==> src/rtl/change_dispenser.sv <==
// Greedy (10/5/1) change payout through a single coin hopper, with per-denomination inventory and refill.
// Two cycles request-to-first-coin; coin_out/coin_valid hold until coin_ack; requests and refills while busy are dropped.
module change_dispenser #(
  parameter int WIDTH   = 32,
  parameter int INV_W   = 8,
  parameter int INIT_10 = 8,
  parameter int INIT_5  = 8,
  parameter int INIT_1  = 8
) (
  input  logic             clk,
  input  logic             reset,
  input  logic [WIDTH-1:0] change_in,
  input  logic             change_valid,
  input  logic             coin_ack,
  input  logic             refill,
  input  logic [1:0]       refill_denom,
  input  logic [INV_W-1:0] refill_count,
  output logic [WIDTH-1:0] coin_out,
  output logic             coin_valid,
  output logic             busy,
  output logic             done,
  output logic             short,
  output logic [WIDTH-1:0] remaining
);

  typedef enum logic [1:0] {IDLE, SELECT, EJECT, DONE} state_t;

  localparam logic [WIDTH-1:0] D10     = WIDTH'(10);
  localparam logic [WIDTH-1:0] D5      = WIDTH'(5);
  localparam logic [WIDTH-1:0] D1      = WIDTH'(1);
  localparam logic [INV_W-1:0] INV_MAX = '1;
  localparam logic [INV_W-1:0] INV_ONE = INV_W'(1);

  state_t           state_q, state_d;
  logic [WIDTH-1:0] coin_out_q, coin_out_d;
  logic [WIDTH-1:0] remaining_q, remaining_d;
  logic             coin_valid_q, coin_valid_d;
  logic             busy_q, busy_d;
  logic             done_q, done_d;
  logic             short_q, short_d;
  logic [INV_W-1:0] inv10_q, inv10_d;
  logic [INV_W-1:0] inv5_q, inv5_d;
  logic [INV_W-1:0] inv1_q, inv1_d;

  function automatic logic [INV_W-1:0] sat_add(input logic [INV_W-1:0] a,
                                               input logic [INV_W-1:0] b);
    logic [INV_W:0] s;
    s = {1'b0, a} + {1'b0, b};
    return s[INV_W] ? INV_MAX : s[INV_W-1:0];
  endfunction

  always_comb begin
    state_d      = state_q;
    coin_out_d   = coin_out_q;
    remaining_d  = remaining_q;
    coin_valid_d = coin_valid_q;
    busy_d       = busy_q;
    done_d       = 1'b0;
    short_d      = short_q;
    inv10_d      = inv10_q;
    inv5_d       = inv5_q;
    inv1_d       = inv1_q;

    case (state_q)
      IDLE: begin
        if (refill) begin
          case (refill_denom)
            2'd0:    inv1_d  = sat_add(inv1_q, refill_count);
            2'd1:    inv5_d  = sat_add(inv5_q, refill_count);
            2'd2:    inv10_d = sat_add(inv10_q, refill_count);
            default: ;
          endcase
        end
        if (change_valid) begin
          remaining_d = change_in;
          short_d     = 1'b0;
          busy_d      = 1'b1;
          state_d     = SELECT;
        end
      end

      SELECT: begin
        if (remaining_q == '0) begin
          done_d  = 1'b1;
          state_d = DONE;
        end else if (remaining_q >= D10 && inv10_q != '0) begin
          coin_out_d   = D10;
          coin_valid_d = 1'b1;
          state_d      = EJECT;
        end else if (remaining_q >= D5 && inv5_q != '0) begin
          coin_out_d   = D5;
          coin_valid_d = 1'b1;
          state_d      = EJECT;
        end else if (inv1_q != '0) begin
          coin_out_d   = D1;
          coin_valid_d = 1'b1;
          state_d      = EJECT;
        end else begin
          short_d = 1'b1;
          done_d  = 1'b1;
          state_d = DONE;
        end
      end

      EJECT: begin
        if (coin_ack) begin
          // coin_out never exceeds remaining, so this cannot wrap
          remaining_d  = remaining_q - coin_out_q;
          if (coin_out_q == D10)     inv10_d = inv10_q - INV_ONE;
          else if (coin_out_q == D5) inv5_d  = inv5_q - INV_ONE;
          else                       inv1_d  = inv1_q - INV_ONE;
          coin_valid_d = 1'b0;
          coin_out_d   = '0;
          state_d      = SELECT;
        end
      end

      DONE: begin
        busy_d  = 1'b0;
        state_d = IDLE;
      end

      default: state_d = IDLE;
    endcase
  end

  always_ff @(posedge clk) begin
    if (!reset) begin
      state_q      <= IDLE;
      coin_out_q   <= '0;
      remaining_q  <= '0;
      coin_valid_q <= 1'b0;
      busy_q       <= 1'b0;
      done_q       <= 1'b0;
      short_q      <= 1'b0;
      inv10_q      <= INV_W'(INIT_10);
      inv5_q       <= INV_W'(INIT_5);
      inv1_q       <= INV_W'(INIT_1);
    end else begin
      state_q      <= state_d;
      coin_out_q   <= coin_out_d;
      remaining_q  <= remaining_d;
      coin_valid_q <= coin_valid_d;
      busy_q       <= busy_d;
      done_q       <= done_d;
      short_q      <= short_d;
      inv10_q      <= inv10_d;
      inv5_q       <= inv5_d;
      inv1_q       <= inv1_d;
    end
  end

  assign coin_out   = coin_out_q;
  assign coin_valid = coin_valid_q;
  assign busy       = busy_q;
  assign done       = done_q;
  assign short      = short_q;
  assign remaining  = remaining_q;

endmodule
==> config.mk <==
export PLATFORM = asap7
export DESIGN_NAME = change_dispenser
export DESIGN_NICKNAME = d
export VERILOG_FILES = /design/src/rtl/change_dispenser.sv
export SDC_FILE = /design/constraint.sdc
export NUM_CORES = 1
export LEC_CHECK = 0
export BUFFER_PORTS_ARGS = -buffer_cell BUFx4_ASAP7_75t_R
export CORE_ASPECT_RATIO = 0.75
export CORE_UTILIZATION = 36
export CORNER = BC
export CTS_CLUSTER_DIAMETER = 10
export DETAILED_ROUTE_END_ITERATION = 7
export GPL_ROUTABILITY_DRIVEN = 0
export MAX_ROUTING_LAYER = M5
export PLACE_DENSITY_LB_ADDON = 0.25
export SYNTH_ARGS = -nofsm -noshare
export SYNTH_HDL_FRONTEND = slang
export SYNTH_SLANG_ARGS = --single-unit
==> constraint.sdc <==
# times in ps, capacitances in fF
create_clock -name clk -period 478 [get_ports clk]
set_input_delay 23.9 -clock clk [delete_from_list [all_inputs] [get_ports clk]]
set_output_delay 23.9 -clock clk [all_outputs]
set_load 1 [all_outputs]
# Word level (Yosys, flattened, before mapping)
# Index checks and enable logic that the tools add are counted.
[totals]
reg_bits = 94
in_bits = 47
output_inout_bits = 68
elab_cells = 116
[op_classes]
add_sub_neg = 7
n_lt_le_gt_ge = 2
n_eq_ne = 22
n_mux = 54
n_reduce_logical = 21
[op_table]
columns = ["op", "n"]
rows = [
  ["32-bit two-way mux", 7],
  ["8-bit two-way mux", 17],
  ["32-bit one-hot mux with 2 select lines", 2],
  ["8-bit one-hot mux with 2 select lines", 3],
  ["32-bit by 3-bit == test with 1-bit output (second input constant)", 1],
  ["32-bit by 4-bit == test with 1-bit output (second input constant)", 1],
  ["32-bit by 3-bit greater-or-equal comparator with 1-bit output (second input constant)", 1],
  ["32-bit by 4-bit greater-or-equal comparator with 1-bit output (second input constant)", 1],
  ["32-bit zero test", 1],
  ["32-bit subtractor", 1],
  ["8-bit by 8-bit adder with 9-bit output", 3],
  ["8-bit nonzero test", 3],
  ["8-bit by 1-bit subtractor with 8-bit output (second input constant)", 3],
  ["2-bit inequality test (second input constant)", 11],
  ["1-bit two-way mux", 19],
  ["6-bit AND reduction", 3],
  ["2-bit one-hot mux with 4 select lines", 1],
  ["2-bit nonzero test", 4],
  ["2-bit == test (second input constant)", 3],
  ["2-bit by 1-bit inequality test with 1-bit output (second input constant)", 3],
  ["1-bit one-hot mux with 2 select lines", 3],
  ["2-bit AND reduction", 3],
  ["5-bit AND reduction", 1],
  ["2-bit by 1-bit == test with 1-bit output (second input constant)", 2],
  ["6 further kinds", 9],
]

# Depth between registers and ports, before layout
# Gate-level depths: netlist (run 1).
[logic_depth]
ltp_word = 6
mapped_depth = 12
ltp_nobuf = 11

# Least setup slack after synthesis (run 1)
# Ideal clock, no wire load.
[synth_timing]
path_kind = "register -> register"
start = "register inv10_q[1]"
end = "register inv10_q[3]"
setup_time_ps = 8.0
arrival_time_ps = 273.8
required_ps = 470.0
path_slack_ps = 196.1
path_stages_with_launch = 12
path_buffers = 1
period_less_slack_ps = 281.9
path_cell_list = "DFFHQNx1 AO211x2 AO22x1 FAx1 AND2x2 AO221x1 AO221x1 AO21x1 BUFx3 OR2x2 AO21x1 AO21x1"
[synth_via]
elab_chain_len = 5
word_cells_on_any_way = 8
classes_between = "add/sub (2); mux (6)"
[synth_lines]
columns = ["element", "line", "source"]
rows = [
  ["start: declaration", "41", "logic [INV_W-1:0] inv10_q, inv10_d;"],
  ["start signal: assignment", "136", "inv10_q <= INV_W'(INIT_10);"],
  ["start signal: assignment", "147", "inv10_q <= inv10_d;"],
  ["8-bit by 8-bit adder with 9-bit output", "48", "s = {1'b0, a} + {1'b0, b};"],
  ["8-bit two-way mux", "49", "return s[INV_W] ? INV_MAX : s[INV_W-1:0];"],
  ["8-bit two-way mux", "67", "case (refill_denom)"],
  ["8-bit two-way mux", "66", "if (refill) begin"],
  ["8-bit one-hot mux with 2 select lines (*)", "64", "case (state_q)"],
]
# Mark *: on every way between the ends. The rest lies on a longest branch, timed or not. The select of a mux whose other input is x is not followed.
# A chain may end at the register's enable or synchronous reset.

# Worst setup path after layout (run 1)
[layout_timing]
start = "register state_q[1]"
end = "register inv5_q[2]"
[layout_via]
elab_chain_len = 3
word_cells_on_any_way = 10
classes_between = "eq/ne (6); mux (1); reduce/logical (3)"
[layout_lines]
columns = ["element", "line", "source"]
rows = [
  ["start: declaration", "34", "state_t state_q, state_d;"],
  ["start signal: assignment", "140", "state_q <= state_d;"],
  ["2-bit == test / 2-bit zero test (equally long branches)", "64", ""],
  ["2-bit inequality test (no source line), or another cell as far along", "n/a", ""],
  ["6-bit AND reduction (no source line)", "n/a", ""],
  ["end signal: assignment", "137", "inv5_q <= INV_W'(INIT_5);"],
  ["end signal: assignment", "148", "inv5_q <= inv5_d;"],
  ["end: declaration", "42", "logic [INV_W-1:0] inv5_q, inv5_d;"],
]
# Parallel ways exist; a longest one is shown, timed or not.

==> flow_summary.yaml, run 1 <==
cells_and_area:
  final_nets: 832
  seqCellArea_sq_um: 18.95
  final_cell_mix: "95 x BUFx4, 74 x INVx1, 65 x DFFHQNx1, 61 x AO21x1, 54 x OA21x2"
  final_area_sq_um: 94.35
  antenna_cells: 0
  multi_input_area_sq_um: 56.38
  syn2layout_area_growth_pct: 10.96
  layout-drive-gt1-share_pct: 40.87
  num-fill-cells: 1239
  layout_commonest_cell: "BUFx4"
global_route:
  overflow: 0
  grt_pass1_wl_um: 3087
  grt_max_degree: 69
  grt_pass1_vias: 5892
  grt.total_usage_pct: 10.48
detailed_routing:
  wirelength_um: 2000
  wl_per_cell_um: 2.270
  drt-pass1-iter-count: 4
  vias_per_cell: 7.638
  ant_nets: 0
  drt_drc_violations_left: 0
  drt-initial-drc-count: 209
  dr_total_vias: 6729
timing:
  period_share_pct: 67.72
  worst_pin_slew_ps: 167.8
  drv_slew: 0
  rsz0062_at_grt: "false"
  fin_worst_skew_ps: 3.476
  setup_violations: 0
  fmax_ghz: 3.089
  slew_headroom_pct: 47.57
  finalHoldViolations: 0
  fin_crit_ps: 323.7
  finalSetupTns_ps: 0
die:
  core_sq_um: 234.3
  pin_count: 115
  die_x_um: 19.75
  start_util_pct: 36.29
  rows: 49
  dieArea_sq_um: 302.3
  dieHeight_um: 15.31
setup_path:
  required_ps: 513
  criticalPathCategory: "reg2reg"
  arrival_ps: 358
  rrSetupSlack_ps: 154
  crit_chain: "INVx2 -> AND2x2 -> AOI221x1 -> OA211x2 -> AOI211x1"
  cp-end-kind: "flip-flop"
  cpPeakStageDelay_ps: 91
  crit_path_start_kind: "flip-flop"
  cp_max_fo: 24
  cp_slowest_cell: "AOI221x1"
yosys:
  synth_area_leader_cell: "DFFHQNx1"
  synth_xor_area_share_pct: 6.036
  synth-compound-area-share_pct: 33.33
  syn-instance-count: 730
  synth_seq_area_share_pct: 22.29
  ys_ff_latch: 65
  ys.warnings.count: 1
  synth_comb_area_leader: "compound AO/OA/AOI/OAI gates"
  yosysTopAreaCellShare_pct: 22.29
  syn_avg_cell_area_sq_um: 0.1165
  synth-async-reset-ratio_pct: 0
  synthDistinctLibCells: 47
  netlist_area_sq_um: 85.03
  synthAdderAreaFrac_pct: 3.841
  netlist_top_cells_area: "DFFHQNx1 22%, OA21x2 6.5%, AO21x1 6.3%"
  yosys.area_share.simple_pct: 23.03
  synth_ff_type: "DFFHQNx1"
placement:
  dpl_cell_area_sq_um: 92.00
  place_hpwl_um: 1476
  numPortBuffers: 86
pwr:
  power.total_uw: 769.0
  ir_drop_uv: 1936
  power_density_nw_per_um2: 8151
  p_leak_nw: 61.25
outcome:
  outcome: "finished clean"
clock_network:
  clk_latency_ps: 48
  post-cts-setup-buffer-count: 0
  cts_sinks: 65
  cts_buffer_depth: 2
  clk_pin_slew_ps: 18
  cts_tree: "done"
  root_buffer: "BUFx4"
  htree_levels: 3
  numCtsBuffers: 9
job:
  max_cap_violations: 0
hold_path:
  hold_path.class: "in2reg"
## where the power goes
part	total (mW)	switching, mW	internal, mW
logic	0.306	0.139	0.166
clock network	0.201	0.0817	0.119
registers	0.262	0.0311	0.231
## sequential cells by signal, summed over array words and instances, names as in the netlist
register    flops
coin_valid      1
state_q         2
inv10_q         8
done            1
remaining      32
short           1
coin_out        3
inv5_q          8
busy            1
inv1_q          8
## worst max-delay path: cells and delay by family, from the launching register on
kind                   cells  cell delay (ps)
buffers and inverters      1               23
AO/OA/AOI/OAI              3              172
AND/OR/NAND/NOR            1               46
flip-flops                 1               60
## Yosys cell counts (3+ instances only)
library cell	number
NAND2x1	34
AOI221x1	6
AO22x1	16
AND2x2	52
NOR2x1	19
AO221x1	11
AOI21x1	19
FAx1	7
AND4x2	4
OA22x2	7
OR3x1	8
AO21x1	61
XOR2x2	7
OA211x2	22
INVx2	4
AND4x1	15
OA21x2	54
AND3x1	46
OR2x2	7
AOI211x1	7
AO32x1	15
MAJx2	14
AND5x1	10
AO211x2	3
XNOR2x2	25
DFFHQNx1	65
INVx1	74
OAI21x1	17
BUFx2	67
BUFx3	9
## per-layer routing
metal	wire [um]	share of wire (%)	GRT usage [%]
M4	174	8.7	2.404
M6	0	0	-
M5	70	3.5	2.235
M7	0	0	-
M2	939	47	21.77
M3	816	41	13.11
## path summary, 6_finish.rpt
path	startpoint	to	cells past startpoint
max reg2reg	state_q[1]	inv5_q[2]	5
max	state_q[1]	inv5_q[2]	5
min	change_in[27]	remaining[27]	3
min reg2reg	coin_valid	coin_valid	2
## layout make-up
type / count / share of cell area, %
Sequential cell: 65 / 20.09
Tap cell: 98 / 3.029
Timing Repair Buffer: 90 / 9.658
Multi-Input combinational cell: 505 / 59.76
Clock inverter: 2 / 0.1545
Inverter: 79 / 3.755
Clock buffer: 14 / 2.256
Tie cell: 28 / 1.298
## kinds of logic after synthesis
logic type	count (synthesis)
compound gates	245
simple gates	207
buf+inv	159
flops	65
xor+xnor	32
fa+ha+maj	21
other cells	1
## metrics by stage
step	setup WS [ps]	instances	hold WS (ps)	utilization, %
floorplan	196.1	757	32.22	-
global placement	164.0	864	45.75	39.26
detailed placement	161.5	864	46.23	39.26
CTS	159.7	881	3.116	40.26
global route	144.2	881	2.084	40.26
finish	154.3	881	5.310	40.26
## repair_timing
| action | 4_1_cts | 5_1_grt |
|---|---|---|
| hold buffers | 1 | 0 |
| resized for setup | 0 | 0 |
| endpoints found under the hold margin | 1 | 0 |
No activity file was read; power rests on OpenSTA's default activity.
==> run 2: changes to the inputs <==
==> constraint.sdc (replaced) <==
# times in ps, capacitances in fF
create_clock -name clk -period 330 [get_ports clk]
set_input_delay 16.5 -clock clk [delete_from_list [all_inputs] [get_ports clk]]
set_output_delay 16.5 -clock clk [all_outputs]
set_load 1 [all_outputs]
==> run 2 against run 1 <==
Compared with the run above:
- register-to-register slack worse by 120 ps
- critical path depth is 5 higher
- sequential share of layout area is 0.27 points lower
- clock power is 29% higher
- fmax is 11% higher
- non-clock buffer count is 18 higher
- core utilization is 0.55 points higher
- largest cell class unchanged
==> flow_summary.yaml, run 2 (synthesized netlist as in run 1, its figures left out) <==
outcome:
  outcome: "finished clean"
global_route:
  grt.total_usage_pct: 10.75
  grt_pass1_vias: 6207
  grt_pass1_wl_um: 3184
  grt_max_degree: 73
  overflow: 0
clock_network:
  htree_levels: 3
  clk_latency_ps: 49
  cts_sinks: 65
  cts_buffer_depth: 2
  cts_tree: "done"
  numCtsBuffers: 9
  clk_pin_slew_ps: 20
  root_buffer: "BUFx4"
pwr:
  clock_power_share_pct: 23.8
  sequentialPowerShare_pct: 34.7
  power.internal_uw: 697.1
  p_switching_uw: 389.5
  power.share.switching_pct: 35.84
  ir_drop_uv: 2846
  p_leak_nw: 62.47
  power_density_nw_per_um2: 11360
  pwr-share-comb_pct: 41.4
timing:
  fin_crit_ps: 290.7
  rsz0062_at_grt: "false"
  finalSetupTns_ps: 0
  finalHoldViolations: 0
  period_share_pct: 88.09
  holdWs_ps: 4.068
  slew_headroom_pct: 52.31
  setup_violations: 0
  fin_worst_skew_ps: 3.205
  fmax_ghz: 3.440
  worst_pin_slew_ps: 152.6
  drv_slew: 0
  layout_setup_ws_ps: 39.30
cells_and_area:
  seqCellArea_sq_um: 18.95
  syn2layout_area_growth_pct: 12.48
  fin_cells: 899
  layout-drive-gt1-share_pct: 42.20
  largest_register_ffs: 32
  final_cell_mix: "95 x BUFx4, 74 x INVx1, 65 x DFFHQNx1, 61 x AO21x1, 54 x OA21x2"
  final_area_sq_um: 95.64
  final_nets: 850
  multi_input_area_sq_um: 56.38
  num-fill-cells: 1216
  antenna_cells: 0
  layout_commonest_cell: "BUFx4"
detailed_routing:
  wl_m2_um: 969
  ant_nets: 0
  drt-pass1-iter-count: 4
  wirelength_um: 2050
  drt-initial-drc-count: 163
  drt_drc_violations_left: 0
  dr_total_vias: 6933
  wl_per_cell_um: 2.280
  wl_m4_um: 173
  vias_per_cell: 7.712
  wl_m3_um: 842
die:
  die_x_um: 19.75
  rows: 49
  dieArea_sq_um: 302.3
  start_util_pct: 36.29
  dieHeight_um: 15.31
  pin_count: 115
  core_sq_um: 234.3
setup_path:
  criticalPathCategory: "reg2reg"
  cp_max_fo: 22
  rrSetupSlack_ps: 39
  arrival_ps: 334
  r2r_end: "remaining[31]"
  crit_path_start_kind: "flip-flop"
  crit_start: "coin_out[0]"
  critPathCapture: "remaining[31]"
  cp-end-kind: "flip-flop"
  rr_worst_depth: 10
  required_ps: 374
  crit-reg2reg-launch: "coin_out[0]"
job:
  max_cap_violations: 0
placement:
  post-place-cells: 874
  dpl_worst_slack_ps: 33.83
  dpl_cell_area_sq_um: 93.05
  numPortBuffers: 86
  place_hpwl_um: 1495
hold_path:
  hold_path.class: "in2reg"
==> run 2: routing by layer <==
metal | part of all wire, % | GRT usage (%) | vias to the layer above
M7 | 0 | - | -
M6 | 0 | - | 0
M5 | 3.1 | 2.068 | 0
M4 | 8.4 | 2.352 | 76
M3 | 41 | 13.87 | 419
M2 | 47 | 22.15 | 3795
M1 | - | - | 2643
==> run 2: per-stage QoR <==
step | utilization [%] | total power [mW]
4_1_cts | 40.82 | 1.090
6_report | 40.82 | 1.087
3_5_place_dp | 39.71 | 0.8339
5_1_grt | 40.82 | 1.121
3_3_place_gp | 39.71 | 0.8347
2_1_floorplan | - | 0.7633
==> run 2: layout make-up <==
class | instances | area share [%]
clock buffers | 10 | 1.418
repair buffers | 108 | 11.23
tie cells | 28 | 1.280
well taps | 98 | 2.988
multi-input cells | 505 | 58.95
flip-flops and latches | 65 | 19.82
inverters | 79 | 3.704
clock inverters | 6 | 0.6098
==> run 2: power by group through the flow <==
stage / logic [mW] / registers [mW] / clock network (mW)
floorplan: 0.390 / 0.373 / 0
global route: 0.469 / 0.380 / 0.271
finish: 0.450 / 0.377 / 0.259
CTS: 0.449 / 0.377 / 0.263
detailed placement: 0.445 / 0.389 / 0
global placement: 0.446 / 0.389 / 0
==> run 2: repair_timing <==
item | 4_1_cts | 5_1_grt
hold buffers | 9 | 0
resized for setup | 0 | 0
setup buffers | 0 | 0
endpoints found under the hold margin | 10 | 0
==> run 2: worst min-delay path by stage <==
stage / end / start / cells after the start / slack [ps]
2_1_floorplan: remaining[3] / change_in[3] / 2 / 25
3_3_place_gp: remaining[3] / change_in[3] / 3 / 45
3_5_place_dp: remaining[3] / change_in[3] / 3 / 45
4_1_cts: remaining[25] / change_in[25] / 4 / 1
5_1_grt: remaining[3] / change_in[3] / 4 / 1
6_report: remaining[3] / change_in[3] / 4 / 4
==> run 2: worst max-delay path, cell delays in order, from the launching register on <==
cell and delay (ps):
DFFHQNx1 46, INVx1 14, AND2x2 22, FAx1 19
INVx1 13, MAJx2 19, MAJx2 38, AND5x1 44
AND5x1 32, OA21x2 17, OA21x2 15
==> run 3: changes to the inputs <==
--- a/config.mk
+++ b/config.mk
@@ -5,7 +5,7 @@
 export SDC_FILE = /design/constraint.sdc
 export NUM_CORES = 1
 export LEC_CHECK = 0
-export BUFFER_PORTS_ARGS = -buffer_cell BUFx4_ASAP7_75t_R
+export BUFFER_PORTS_ARGS = -buffer_cell BUFx3_ASAP7_75t_R
 export CORE_ASPECT_RATIO = 0.75
 export CORE_UTILIZATION = 36
 export CORNER = BC
==> run 3 against run 2 <==
Compared with the run above:
- sequential power is essentially flat
- critical path type unchanged
- count of clock-buffer cells in the layout grew 2
- worst hold slack lost 1.5 ps
- clock power shrank 12%
- highest routed layer unchanged
- combinational power is essentially flat
- die area is the same
- register-to-register slack lost 2 ps
- clock skew is essentially flat
- largest power group unchanged
==> flow_summary.yaml, run 3 (synthesized netlist as in run 1, its figures left out) <==
detailed_routing:
  drt-initial-drc-count: 176
  vias_per_cell: 7.574
  ant_nets: 0
  dr_total_vias: 6885
  wirelength_um: 2026
  wl_per_cell_um: 2.229
  drt-pass1-iter-count: 4
  drt_drc_violations_left: 0
clock_network:
  htree_levels: 3
  clk_pin_slew_ps: 18
  post-cts-setup-buffer-count: 0
  cts_tree: "done"
  cts_sinks: 65
  root_buffer: "BUFx4"
  cts_buffer_depth: 2
  clk_latency_ps: 48
  numCtsBuffers: 9
cells_and_area:
  largest_register_ffs: 32
  layout_commonest_cell: "BUFx3"
  antenna_cells: 0
  utilization_pct: 40.51
  final_area_sq_um: 94.92
  final_nets: 860
  syn2layout_area_growth_pct: 11.62
  final_cell_mix: "100 x BUFx3, 74 x INVx1, 65 x DFFHQNx1, 61 x AO21x1, 54 x OA21x2"
  layout-drive-gt1-share_pct: 42.91
  num-fill-cells: 1210
  fin_cells: 909
timing:
  period_share_pct: 88.57
  finalSetupTns_ps: 0
  drv_slew: 0
  holdWs_ps: 2.589
  fmax_ghz: 3.421
  finalHoldViolations: 0
  worst_pin_slew_ps: 138.6
  fin_worst_skew_ps: 3.184
  fin_crit_ps: 292.3
  rsz0062_at_grt: "false"
  slew_headroom_pct: 56.67
  setup_violations: 0
setup_path:
  arrival_ps: 333
  cp_max_fo: 22
  crit_path_start_kind: "flip-flop"
  required_ps: 371
  cp-end-kind: "flip-flop"
  criticalPathCategory: "reg2reg"
global_route:
  grt_pass1_wl_um: 3205
  grt.total_usage_pct: 10.75
  grt_pass1_vias: 6244
  grt_max_degree: 73
  overflow: 0
placement:
  post-place-cells: 878
  dpl_cell_area_sq_um: 92.15
  place_hpwl_um: 1520
  numPortBuffers: 86
hold_path:
  hold_path.class: "in2reg"
pwr:
  ir_drop_uv: 2548
  power_density_nw_per_um2: 11070
  p_leak_nw: 62.17
die:
  core_sq_um: 234.3
  pin_count: 115
  start_util_pct: 36.29
  dieArea_sq_um: 302.3
  dieHeight_um: 15.31
  rows: 49
  die_x_um: 19.75
outcome:
  outcome: "finished clean"
job:
  max_cap_violations: 0
-- run 3: per-stage QoR --
| stage | setup slack, ps | power (mW) |
|---|---|---|
| 2_1_floorplan | 48.12 | 0.7633 |
| 3_3_place_gp | 34.86 | 0.8302 |
| 3_5_place_dp | 33.36 | 0.8288 |
| 4_1_cts | 39.54 | 1.055 |
| 5_1_grt | 27.39 | 1.088 |
| 6_report | 37.70 | 1.051 |
-- run 3: layout make-up --
type	count	area, sq um	area share (%)
Clock inverter	4	0.2916	0.3072
Inverter	79	3.543	3.733
Multi-Input combinational cell	505	56.38	59.40
Timing Repair Buffer	118	10.28	10.83
Tie cell	28	1.225	1.290
Sequential cell	65	18.95	19.97
Clock buffer	12	1.385	1.459
Tap cell	98	2.858	3.011
-- run 3: worst max-delay path, cell delays in order (launching register included) --
cell and delay, ps:
DFFHQNx1 44, INVx1 16, AND2x2 22, FAx1 19
INVx1 13, MAJx2 19, MAJx2 39, AND5x1 45
AND5x1 33, OA21x2 17, OA21x2 14
-- run 3: what timing repair did --
item                      in CTS  in global routing
gates resized for setup        0                  0
hold buffers                  15                  0
hold endpoints to repair      15                  0
-- run 3: final timing paths --
kind                                    start       endpoint  slack (ps)  depth (start not counted)
worst min-delay path            change_in[22]  remaining[22]           3                          4
worst max register to register    coin_out[0]  remaining[31]          38                         10
worst min register to register     coin_valid     coin_valid          48                          2
worst max-delay path              coin_out[0]  remaining[31]          38                         10
-- run 3: where the power goes --
group          internal [mW]  switching, mW
registers              0.335         0.0417
clock network          0.106          0.121
logic                  0.238          0.209
-- run 3: metal layers --
layer	wire, um	vias to the layer above	GRT usage (%)
M1	-	2664	-
M2	967	3725	22.02
M3	823	418	14.06
M4	170	78	2.274
M5	64	0	2.068
M6	0	0	-
M7	0	-	-
